## src/rtl/sync_reg_feeder_pkg.sv

```systemverilog
// Shared types and sizing helpers for the register-synchroniser feeder.
package sync_feeder_pkg;

   typedef enum logic [1:0] {
      IDLE = 2'd0,
      PEND = 2'd1,
      GAP  = 2'd2
   } feederState_t;

   // Width needed to hold the holdoff count; never narrower than one bit.
   function automatic int gapCntW(input int minGap);
      return (minGap < 1) ? 1 : $clog2(minGap + 1);
   endfunction

endpackage

```

## src/rtl/sync_reg_feeder_if.sv

```systemverilog
// Update-side and synchroniser-side signals of the feeder, bundled with modports.
interface sync_reg_feeder_if #(
   parameter int WIDTH = 32,
   parameter int CNT_W = 16
);
   logic             upd_valid;
   logic [WIDTH-1:0] upd_data;
   logic             sRDY;
   logic             sEN;
   logic [WIDTH-1:0] sD_IN;
   logic             pending;
   logic [CNT_W-1:0] drop_cnt;

   modport master (
      output upd_valid, upd_data, sRDY,
      input  sEN, sD_IN, pending, drop_cnt
   );

   modport slave (
      input  upd_valid, upd_data, sRDY,
      output sEN, sD_IN, pending, drop_cnt
   );
endinterface

```

## src/rtl/sync_reg_feeder_sat_counter.sv

```systemverilog
// Saturating up-counter; sticks at all-ones instead of wrapping.
module sat_counter #(
   parameter int W = 16
) (
   input  logic         sCLK,
   input  logic         sRST,
   input  logic         inc,
   output logic [W-1:0] value
);

   // NOTE: registers are written with <= so every flop samples pre-edge values.
   always_ff @(posedge sCLK) begin
      if (sRST) begin
         value <= '0;
      end else if (inc && (value != '1)) begin
         value <= value + W'(1);
      end
   end

endmodule

```

## src/rtl/sync_reg_feeder.sv

```systemverilog
// Holds the latest update and hands it to a register synchroniser via sEN/sRDY,
// with optional duplicate suppression, post-send holdoff and overwrite counting.
module sync_reg_feeder
   import sync_feeder_pkg::*;
#(
   parameter int               WIDTH        = 32,
   parameter logic [WIDTH-1:0] INIT         = '0,
   parameter int               MIN_GAP      = 0,
   parameter bit               SUPPRESS_DUP = 1'b1,
   parameter int               CNT_W        = 16
) (
   input logic               sCLK,
   input logic               sRST,
   sync_reg_feeder_if.slave  bus
);

   localparam int            GW       = gapCntW(MIN_GAP);
   localparam logic [GW-1:0] GAP_LOAD = GW'(MIN_GAP);
   localparam logic [GW-1:0] GAP_ONE  = GW'(1);

   feederState_t     state, stateNext;
   logic [GW-1:0]    gapCnt, gapCntNext;
   logic [WIDTH-1:0] holdQ, lastSent, dupRef;
   logic             pendingQ, pendingNext;
   logic             sendNow, accept, dropInc;
   logic [CNT_W-1:0] dropCnt;

   assign sendNow = pendingQ && bus.sRDY && (state != GAP);

   // A value leaving this cycle already counts as last-sent for the duplicate test.
   assign dupRef      = sendNow ? holdQ : lastSent;
   assign accept      = bus.upd_valid && !(SUPPRESS_DUP && (bus.upd_data == dupRef));
   assign dropInc     = accept && pendingQ && !sendNow;
   assign pendingNext = accept || (pendingQ && !sendNow);

   // NOTE: every always_comb output gets a default first so no path infers a latch.
   always_comb begin
      stateNext  = state;
      gapCntNext = gapCnt;
      case (state)
         GAP: begin
            if (gapCnt <= GAP_ONE) begin
               stateNext  = pendingNext ? PEND : IDLE;
               gapCntNext = '0;
            end else begin
               gapCntNext = gapCnt - GAP_ONE;
            end
         end
         default: begin
            if (sendNow && (MIN_GAP > 0)) begin
               stateNext  = GAP;
               gapCntNext = GAP_LOAD;
            end else begin
               stateNext  = pendingNext ? PEND : IDLE;
            end
         end
      endcase
   end

   always_ff @(posedge sCLK) begin
      if (sRST) begin
         state  <= IDLE;
         gapCnt <= '0;
      end else begin
         state  <= stateNext;
         gapCnt <= gapCntNext;
      end
   end

   // NOTE: the data registers are reset because sD_IN must read INIT out of reset.
   always_ff @(posedge sCLK) begin
      if (sRST) begin
         holdQ    <= INIT;
         lastSent <= INIT;
         pendingQ <= 1'b0;
      end else begin
         if (accept)  holdQ    <= bus.upd_data;
         if (sendNow) lastSent <= holdQ;
         pendingQ <= pendingNext;
      end
   end

   sat_counter #(.W(CNT_W)) u_dropCnt (
      .sCLK  (sCLK),
      .sRST  (sRST),
      .inc   (dropInc),
      .value (dropCnt)
   );

   assign bus.sEN      = sendNow;
   assign bus.sD_IN    = holdQ;
   assign bus.pending  = pendingQ;
   assign bus.drop_cnt = dropCnt;

endmodule

```

## src/flat_wrapper.sv

```systemverilog
// flat-port wrapper written by rule: the top's interface ports become plain ports
module sync_reg_feeder_flat import sync_feeder_pkg::*;
#(
   parameter int               WIDTH        = 32,
   parameter logic [WIDTH-1:0] INIT         = '0,
   parameter int               MIN_GAP      = 0,
   parameter bit               SUPPRESS_DUP = 1'b1,
   parameter int               CNT_W        = 16
)
  (sCLK, sRST, bus_upd_valid, bus_upd_data, bus_sRDY, bus_sEN, bus_sD_IN, bus_pending, bus_drop_cnt);
  sync_reg_feeder_if #(.WIDTH(WIDTH), .CNT_W(CNT_W)) bus_i ();
  input logic sCLK;
  input logic sRST;
  input wire logic [$bits(bus_i.upd_valid)-1:0] bus_upd_valid;
  input wire logic [$bits(bus_i.upd_data)-1:0] bus_upd_data;
  input wire logic [$bits(bus_i.sRDY)-1:0] bus_sRDY;
  output wire logic [$bits(bus_i.sEN)-1:0] bus_sEN;
  output wire logic [$bits(bus_i.sD_IN)-1:0] bus_sD_IN;
  output wire logic [$bits(bus_i.pending)-1:0] bus_pending;
  output wire logic [$bits(bus_i.drop_cnt)-1:0] bus_drop_cnt;
  assign bus_i.upd_valid = bus_upd_valid;
  assign bus_i.upd_data = bus_upd_data;
  assign bus_i.sRDY = bus_sRDY;
  assign bus_sEN = bus_i.sEN;
  assign bus_sD_IN = bus_i.sD_IN;
  assign bus_pending = bus_i.pending;
  assign bus_drop_cnt = bus_i.drop_cnt;
  sync_reg_feeder #(.WIDTH(WIDTH), .INIT(INIT), .MIN_GAP(MIN_GAP), .SUPPRESS_DUP(SUPPRESS_DUP), .CNT_W(CNT_W)) u_core (.sCLK(sCLK), .sRST(sRST), .bus(bus_i));
endmodule
```

## config.mk

```make
export PLATFORM = asap7
export DESIGN_NAME = sync_reg_feeder_flat
export DESIGN_NICKNAME = d
export VERILOG_FILES = /design/src/rtl/sync_reg_feeder_pkg.sv /design/src/rtl/sync_reg_feeder_if.sv /design/src/rtl/sync_reg_feeder_sat_counter.sv /design/src/rtl/sync_reg_feeder.sv /design/src/flat_wrapper.sv
export SDC_FILE = /design/constraint.sdc
export NUM_CORES = 1
export LEC_CHECK = 0
export BUFFER_PORTS_ARGS = -buffer_cell BUFx2_ASAP7_75t_R
export CAP_MARGIN = 20
export CELL_PAD_IN_SITES_DETAIL_PLACEMENT = 1
export CELL_PAD_IN_SITES_GLOBAL_PLACEMENT = 1
export CORE_MARGIN = 3
export CORE_UTILIZATION = 45
export CORNER = WC
export DETAILED_ROUTE_END_ITERATION = 6
export PLACE_DENSITY = 0.94
export SETUP_SLACK_MARGIN = 40.0
export SLEW_MARGIN = 20
export SYNTH_ARGS = -nofsm -noshare
export SYNTH_HDL_FRONTEND = slang
export SYNTH_SLANG_ARGS = --single-unit
export TNS_END_PERCENT = 1
```

## constraint.sdc

```tcl
# times in ps, capacitances in fF
create_clock -name sCLK -period 670 [get_ports sCLK]
set_input_delay 0 -clock sCLK [delete_from_list [all_inputs] [get_ports sCLK]]
set_output_delay 0 -clock sCLK [all_outputs]
set_load 10 [all_outputs]
```

## After elaboration in Yosys (flattened, before gate mapping)

Cells that the tools add are included.

- Register bits: 83
- Logic and storage cells: 21
- Input port bits: 36
- Output and inout port bits: 50

- Add/sub/neg operators: 1
- Muxes and demuxes: 2
- Reduce and logical (&&, ||, !) cells: 10
- Equality and inequality tests: 3

Operators by type and width:

| cell | count |
|---|---|
| $eq A32 B32 Y1 | 1 |
| $mux W32 | 1 |
| $add A16 B1 Y16 const B | 1 |
| $ne A16 B16 Y1 const B | 1 |
| $logic_and A1 B1 Y1 | 7 |
| $logic_not A1 Y1 | 2 |
| $ne A2 B2 Y1 const B | 1 |
| $logic_or A1 B1 Y1 | 1 |
| $mux W1 | 1 |

## Depth between registers and ports, before layout

Gate-level depths: netlist of run 1.

- Depth in word-level cells: 9
- Gate-level depth with buffers: 14

## Modules after synthesis

A second synthesis of run 1 with hierarchy kept.

- Cell total of the unflattened synthesis: 630
- Area total of the unflattened synthesis: 79.898 um^2

Modules (own cells, without submodules):

| module | area an instance (um^2) | cells each | instances | sequential area each (um^2) |
|---|---|---|---|---|
| sync_reg_feeder | 66.762 | 535 | 1 | 18.954 |
| sat_counter | 13.137 | 95 | 1 | 4.666 |

## Least setup slack after synthesis of run 1

OpenSTA, ideal clock, no wires.

- Kind: reg2reg
- Start point: register u_core.holdQ[17], in the netlist u_core.bus.sD_IN[17]
- End point: register u_core.holdQ[12], in the netlist u_core.bus.sD_IN[12]
- Cell stages (with the launch flop): 11
- Data required time: 642.4 ps
- Clock period less this slack: 589.0 ps
- Path slack: 81.0 ps
- Buffers on the path: 3
- Arrival: 561.5 ps
- Cell sequence: DFFHQNx1 > INVx1 > AND4x1 > OR4x1 > AND5x1 > AND4x1 > AO21x2 > BUFx6f > BUFx2 > OA211x2 > BUFx2

- Longest elaborated chain between the ends: 4

RTL lines:

| what | line | text |
|---|---|---|
| start, declared | sync_reg_feeder.sv:23 | `logic [WIDTH-1:0] holdQ, lastSent, dupRef;` |
| start signal, assigned | sync_reg_feeder.sv:77 | `if (accept) holdQ <= bus.upd_data;` |
| $mux W32 | -- |  |
| $eq A32 B32 Y1 | sync_reg_feeder.sv:32 | `assign accept = bus.upd_valid && !(SUPPRESS_DUP && (bus.upd_data == dupRef));` |
| $logic_not A1 Y1 | sync_reg_feeder.sv:32 |  |
| $logic_and A1 B1 Y1 | sync_reg_feeder.sv:32 |  |

No other way between the ends.
A chain may end at the register's enable or synchronous reset.

## Final worst setup path of run 1

- Start point: register u_core.pendingQ, in the netlist u_core.bus.pending
- End point: register u_core.holdQ[14], in the netlist u_core.bus.sD_IN[14]

- Longest elaborated chain between the ends: 6

RTL lines:

| what | line | text |
|---|---|---|
| start, declared | sync_reg_feeder.sv:24 | `logic pendingQ, pendingNext;` |
| start signal, assigned | sync_reg_feeder.sv:79 | `pendingQ <= pendingNext;` |
| $logic_and A1 B1 Y1 (2 in series) | sync_reg_feeder.sv:28 | `assign sendNow = pendingQ && bus.sRDY && (state != GAP);` |
| $mux W32 | -- |  |
| $eq A32 B32 Y1 | sync_reg_feeder.sv:32 |  |
| $logic_not A1 Y1 | sync_reg_feeder.sv:32 |  |
| $logic_and A1 B1 Y1 | sync_reg_feeder.sv:32 |  |

No other way between the ends.

==> results of run 1 <==
==> repair_timing <==
item | 4_1_cts | 5_1_grt
endpoints found under the hold margin | 41 | 0
cloned | 0 | 1
setup endpoints to repair | 33 | 33
setup buffers | 0 | 5
resized for setup | 2 | 6
hold buffers | 69 | 0
==> kinds of logic after synthesis <==
logic type | after synthesis
buffers and inverters | 229
flip-flops | 81
AND/OR/NAND/NOR | 190
AO/OA/AOI/OAI | 174
==> state kept, by name, indices dropped and copies added (netlist names) <==
name / cells
u_core.u_dropCnt.value: 16
u_core.bus.sD_IN: 32
u_core.lastSent: 32
u_core.bus.pending: 1
==> cells in the final DEF, fill, tap and decap left out <==
cell type / instances
AND2x2: 2
AND3x1: 16
AND3x4: 3
AND4x1: 70
AND5x1: 8
AO21x1: 41
AO21x2: 1
AO31x2: 2
AOI21x1: 4
BUFx10: 6
BUFx2: 161
BUFx3: 5
BUFx4: 9
BUFx4f: 2
BUFx5: 1
BUFx6f: 5
DFFHQNx1: 80
DFFHQNx2: 1
INVx1: 110
INVx2: 1
INVx3: 2
INVx4: 1
INVx5: 1
INVx6: 1
NAND2x1: 44
NAND3x1: 1
NOR2x1: 4
NOR3x1: 3
OA211x2: 119
OA21x2: 4
OAI21x1: 3
OR2x2: 2
OR3x1: 4
OR4x1: 30
OR5x1: 3
==> how the worst min path moves through the flow <==
stage | from | to | cells past startpoint
after detailed placement | sRST | u_core.u_dropCnt.value[15] | 2
after global placement | sRST | u_core.u_dropCnt.value[15] | 2
final | bus_upd_data[0] | u_core.bus.sD_IN[0] | 4
after global routing | bus_upd_data[7] | u_core.bus.sD_IN[7] | 4
after floorplan | sRST | u_core.bus.pending | 2
after CTS | bus_upd_data[12] | u_core.bus.sD_IN[12] | 4
==> critical path: cells and delay by family, from the launching register on <==
kind,cells,cell delay [ps]
AO/OA/AOI/OAI,2,115
buffers and inverters,3,136
flip-flops,1,120
AND/OR/NAND/NOR,5,222
==> per-layer routing <==
layer  track usage [%]  vias to the layer above  wire, microns
M1                   -                     2493              -
M2                13.1                     3601            710
M3                14.6                      422           1100
M4                3.30                       63            233
M5                1.57                        0             68
M6                   0                        0              0
M7                   0                        -              0
==> area by class of cell <==
class | count | share of cell area (%)
Clock buffer | 14 | 2.07
Multi-Input combinational cell | 364 | 44.9
Timing Repair inverter | 1 | 0.102
Clock inverter | 2 | 0.205
Sequential cell | 81 | 27.7
Tap cell | 94 | 3.21
Timing Repair Buffer | 175 | 16.0
Inverter | 113 | 5.92
==> power by group <==
group / switching, mW / internal, mW
clock: 0.0404 / 0.0390
sequential: 0.00461 / 0.119
combinational: 0.0423 / 0.0320
total: 0.0873 / 0.190
==> stage by stage <==
stage | util, % | worst slack, ps | instances | hold WS [ps] | total power [mW]
2_1_floorplan | - | 81.0 | 674 | 36.5 | 0.190
4_1_cts | 51.5 | 41.0 | 838 | 5.24 | 0.278
6_report | 51.9 | 52.4 | 844 | 9.48 | 0.278
5_1_grt | 51.9 | 42.4 | 844 | 3.03 | 0.286
3_5_place_dp | 47.3 | 24.2 | 753 | 54.4 | 0.196
3_3_place_gp | 47.1 | 37.0 | 751 | 53.3 | 0.194
==> out/metrics.yaml, run 1 <==
cp_max_fo: 25
synthFlopType: "DFFHQNx1"
core_area_sq_um: 164
ys_seq_elements: 81
crit_path_start: "u_core.bus.pending"
syn_area_per_cell_sq_um: 0.113
tightest_slew_ps: 214
slew_violations: 0
drt-total-wl_microns: 2110
synthAdderAreaFrac_pct: 0
clk_path_buf_depth: 2
hp-class: "input pin to flop"
rows: 47
path_clk_slew_ps: 40
die_x_microns: 19.0
synth-compound-area-share_pct: 25.2
syn_inst: 674
fin_crit_ps: 618
crit_type: "flop to flop"
clock_latency_ps: 96
cp_slowest_cell: "DFFHQNx2"
drive_gt1_share_pct: 43.9
slew_headroom_pct: 33.0
synth_comb_area_leader: "compound AO/OA/AOI/OAI gates"
crit_end: "u_core.bus.sD_IN[14]"
diodes: 0
cp_data_required_time_ps: 762
async_reset_ff_share_pct: 0
synth_cell_types: 29
grtUsageTotal_pct: 6.76
rsz0062_at_grt: "no"
dp_hpwl_microns: 1460
ir_drop_uv: 1110
yosys.area_share.simple_pct: 24.9
worstSetupEndpointType: "flop"
cts_tree: "built"
syn_nets: 710
cts_sinks: 81
ys_seq_area_share_pct: 30.9
grt_overflow_total: 0
dieArea_sq_um: 362
finalHoldViolCount: 0
reg2regPathDepth: 10
startpoint_type: "flop"
grt_max_degree: 64
syn-cell-area_sq_um: 76.4
power_density_nw_per_um2: 3260
routabilityCongestion: 0.537
setup_viol: 0
dr.first_iter.drc_count: 160
cp_common_cell: "AND4x1"
nNetsFinal: 781
numCtsBuffers: 9
wl_per_cell_microns: 2.50
area_growth_pct: 11.8
grt_pass1_wl_microns: 3210
io_buffers: 85
yosys_warnings: 1
synth_common_cells: "OA211x2, INVx1, BUFx2, DFFHQNx1, AND4x1"
tns_ps: 0
synth_top_area_share_pct: 30.9
cts_root_buf: "BUFx4"
max_freq_mhz: 1620
regArea_sq_um: 23.6
n_fill_cell: 1226
synth_xor_area_share_pct: 0
crit_chain: "INVx6 -> BUFx6f -> AND4x1 -> OR4x1 -> AND5x1 -> AND4x1 -> AO21x2 -> BUFx10 -> NAND2x1 -> OA211x2"
rrSetupSlack_ps: 52
yosys.area.top_type: "DFFHQNx1"
yosys-top-cells-area: "DFFHQNx1, OA211x2, AND4x1, BUFx2, INVx1"
place_area_sq_um: 77.8
worstPathArrival_ps: 709
htreeDepth: 3
fin_area_sq_um: 85.4
start_util_pct: 46.5
p_leak_nw: 1030
slowest_delay_ps: 120
multi_input_area_sq_um: 38.3
period_share_pct: 92.2
die_h_microns: 19.0
drv_cap: 0
pin_count: 86
status: "finished, final reports clean"
drtPass1Iterations: 4
fin_worst_skew_ps: 6.15
r2r_end: "u_core.bus.sD_IN[14]"
yosysMostFrequentCell: "OA211x2"
ant_nets: 0
timing.rr.start: "u_core.bus.pending"
grt_pass1_vias: 6172
vias_per_cell: 7.80
drc_errors: 0
num_vias: 6579
(Power assumes the default switching activity.)
==> run 2, diff against run 1 <==
--- a/config.mk
+++ b/config.mk
@@ -10,10 +10,10 @@
 export CELL_PAD_IN_SITES_DETAIL_PLACEMENT = 1
 export CELL_PAD_IN_SITES_GLOBAL_PLACEMENT = 1
 export CORE_MARGIN = 3
-export CORE_UTILIZATION = 45
+export CORE_UTILIZATION = 41
 export CORNER = WC
 export DETAILED_ROUTE_END_ITERATION = 6
-export PLACE_DENSITY = 0.94
+export PLACE_DENSITY = 0.79
 export SETUP_SLACK_MARGIN = 40.0
 export SLEW_MARGIN = 20
 export SYNTH_ARGS = -nofsm -noshare
==> constraint.sdc (replaced) <==
# times in ps, capacitances in fF
create_clock -name sCLK -period 520 [get_ports sCLK]
set_input_delay 0 -clock sCLK [delete_from_list [all_inputs] [get_ports sCLK]]
set_output_delay 0 -clock sCLK [all_outputs]
set_load 10 [all_outputs]
==> run 2 against run 1 <==
Compared with the run above: the flow now finishes with violations (negative setup slack); sequential cell count is the same; utilization shrank 3.4 points; final cell count grew 2.1%; wire length shrank 2.8%; combinational power grew 31%; count of clock-buffer cells in the layout grew 1; largest cell class unchanged.
==> out/metrics.yaml, run 2 (synthesized netlist as in run 1, its figures left out) <==
cp_slowest_cell: "DFFHQNx2"
start_util_pct: 42.4
wl_per_cell_microns: 2.38
dr.first_iter.drc_count: 210
grt_pass1_vias: 6230
max_freq_mhz: 1740
finalHoldViolCount: 0
nNetsFinal: 795
drt-total-wl_microns: 2050
path_clk_slew_ps: 39
vias_per_cell: 7.52
cp_top_family: "simple AND/OR/NAND/NOR gates"
dp_hpwl_microns: 1490
rrSetupSlack_ps: -54
cp_common_cell: "OR4x1"
cts_sinks: 81
worstSetupEndpointType: "flop"
worstPathArrival_ps: 646
dieArea_sq_um: 386
cts_tree: "built"
wl_m4_microns: 217
finalPower_mw: 0.353
fin_util_pct: 48.5
path_buf_inv: 2
die_x_microns: 19.7
num_vias: 6484
failed_checks: "negative setup slack"
wl_m2_microns: 754
mostFrequentLayoutCells: "BUFx2, OA211x2, INVx1"
power_density_nw_per_um2: 4040
grt_overflow_total: 0
rsz0062_at_grt: "yes"
area_growth_pct: 14.4
grt_max_degree: 64
grt_pass1_wl_microns: 3150
tightest_slew_ps: 161
startpoint_type: "flop"
p_leak_nw: 1080
drv_cap: 0
cp_data_required_time_ps: 592
io_buffers: 85
diodes: 0
clk_path_buf_depth: 2
setup_slack_ps: -53.5
htreeDepth: 3
place_area_sq_um: 80.4
ant_nets: 0
routabilityCongestion: 0.541
fin_area_sq_um: 87.4
layout_commonest_cell: "BUFx2"
drc_errors: 0
cts_root_buf: "BUFx4"
numCtsBuffers: 9
cts_setup_buffers: 0
slew_headroom_pct: 49.7
grtUsageTotal_pct: 6.21
core_area_sq_um: 180
top_layer: "M5"
drtPass1Iterations: 4
fin_worst_skew_ps: 6.87
clock_latency_ps: 94
ir_drop_uv: 1240
crit_chain: "BUFx10 -> OA211x2 -> OR4x1 -> AND5x1 -> AND4x1 -> AO21x2 -> BUFx3 -> OR4x1 -> AOI21x1"
rows: 49
die_h_microns: 19.7
period_share_pct: 110
drive_gt1_share_pct: 48.4
pin_count: 86
crit_type: "flop to flop"
setup_viol: 48
slowest_delay_ps: 111
cp_max_fo: 63
slew_violations: 0
m3_length_microns: 1010
hp-class: "input pin to flop"
status: "finished with violations"
fin_crit_ps: 574
[run 2: cell count changes in the layout (fill, tap and decap cells not counted), sizes merged]
cell / change
INV: -2
BUF: +16
[run 2: path summary, 6_finish.rpt]
check	startpoint	to	depth (start not counted)
min	bus_upd_data[3]	u_core.bus.sD_IN[3]	4
max reg2reg	u_core.bus.pending	u_core.u_dropCnt.value[15]	9
min reg2reg	u_core.u_dropCnt.value[15]	u_core.u_dropCnt.value[15]	1
max	u_core.bus.pending	u_core.u_dropCnt.value[15]	9
[run 2: report_power, final]
part	switching [mW]	total [mW]	internal [mW]	leakage, nW
combinational	0.0543	0.0983	0.0432	833
clock	0.0494	0.0953	0.0459	30.1
sequential	0.00642	0.160	0.153	220
[run 2: layout make-up]
class / count / area [sq um]
inverter: 113 / 5.42
fill: 1307 / 92.7
clock buffer: 15 / 1.71
tap: 98 / 2.86
sequential: 81 / 23.6
timing repair buffer: 190 / 15.4
multi-input combinational: 364 / 38.3
clock inverter: 1 / 0.0729
[run 2: per-layer routing]
layer  track usage [%]  vias up
M1                   -     2521
M2                12.9     3556
M3                12.7      347
M4                2.69       60
M5                1.64        0
M6                   0        0
M7                   0        -
[run 2: worst register-to-register path, delay by kind of cell, from the launching register on]
family          cells  stage delay, ps
flops               1             111
buf+inv             2             108
simple gates        4             192
compound gates      3             142
[run 2: per-stage QoR]
stage	std cells	setup TNS, ps	hold WS (ps)	setup slack, ps
finish	862	-1895	10.7	-53.5
global route	862	-2526	5.10	-67.3
CTS	862	-1747	7.41	-50.1
detailed placement	778	-1772	52.8	-52.6
global placement	778	-1531	51.9	-48.2
floorplan	674	-1521	36.5	-38.8
[run 2: timing repair]
| action | CTS | global route |
|---|---|---|
| hold buffers | 68 | 0 |
| hold endpoints to repair | 40 | 0 |
| resized for setup | 3 | 1 |
| setup endpoints to repair | 49 | 49 |
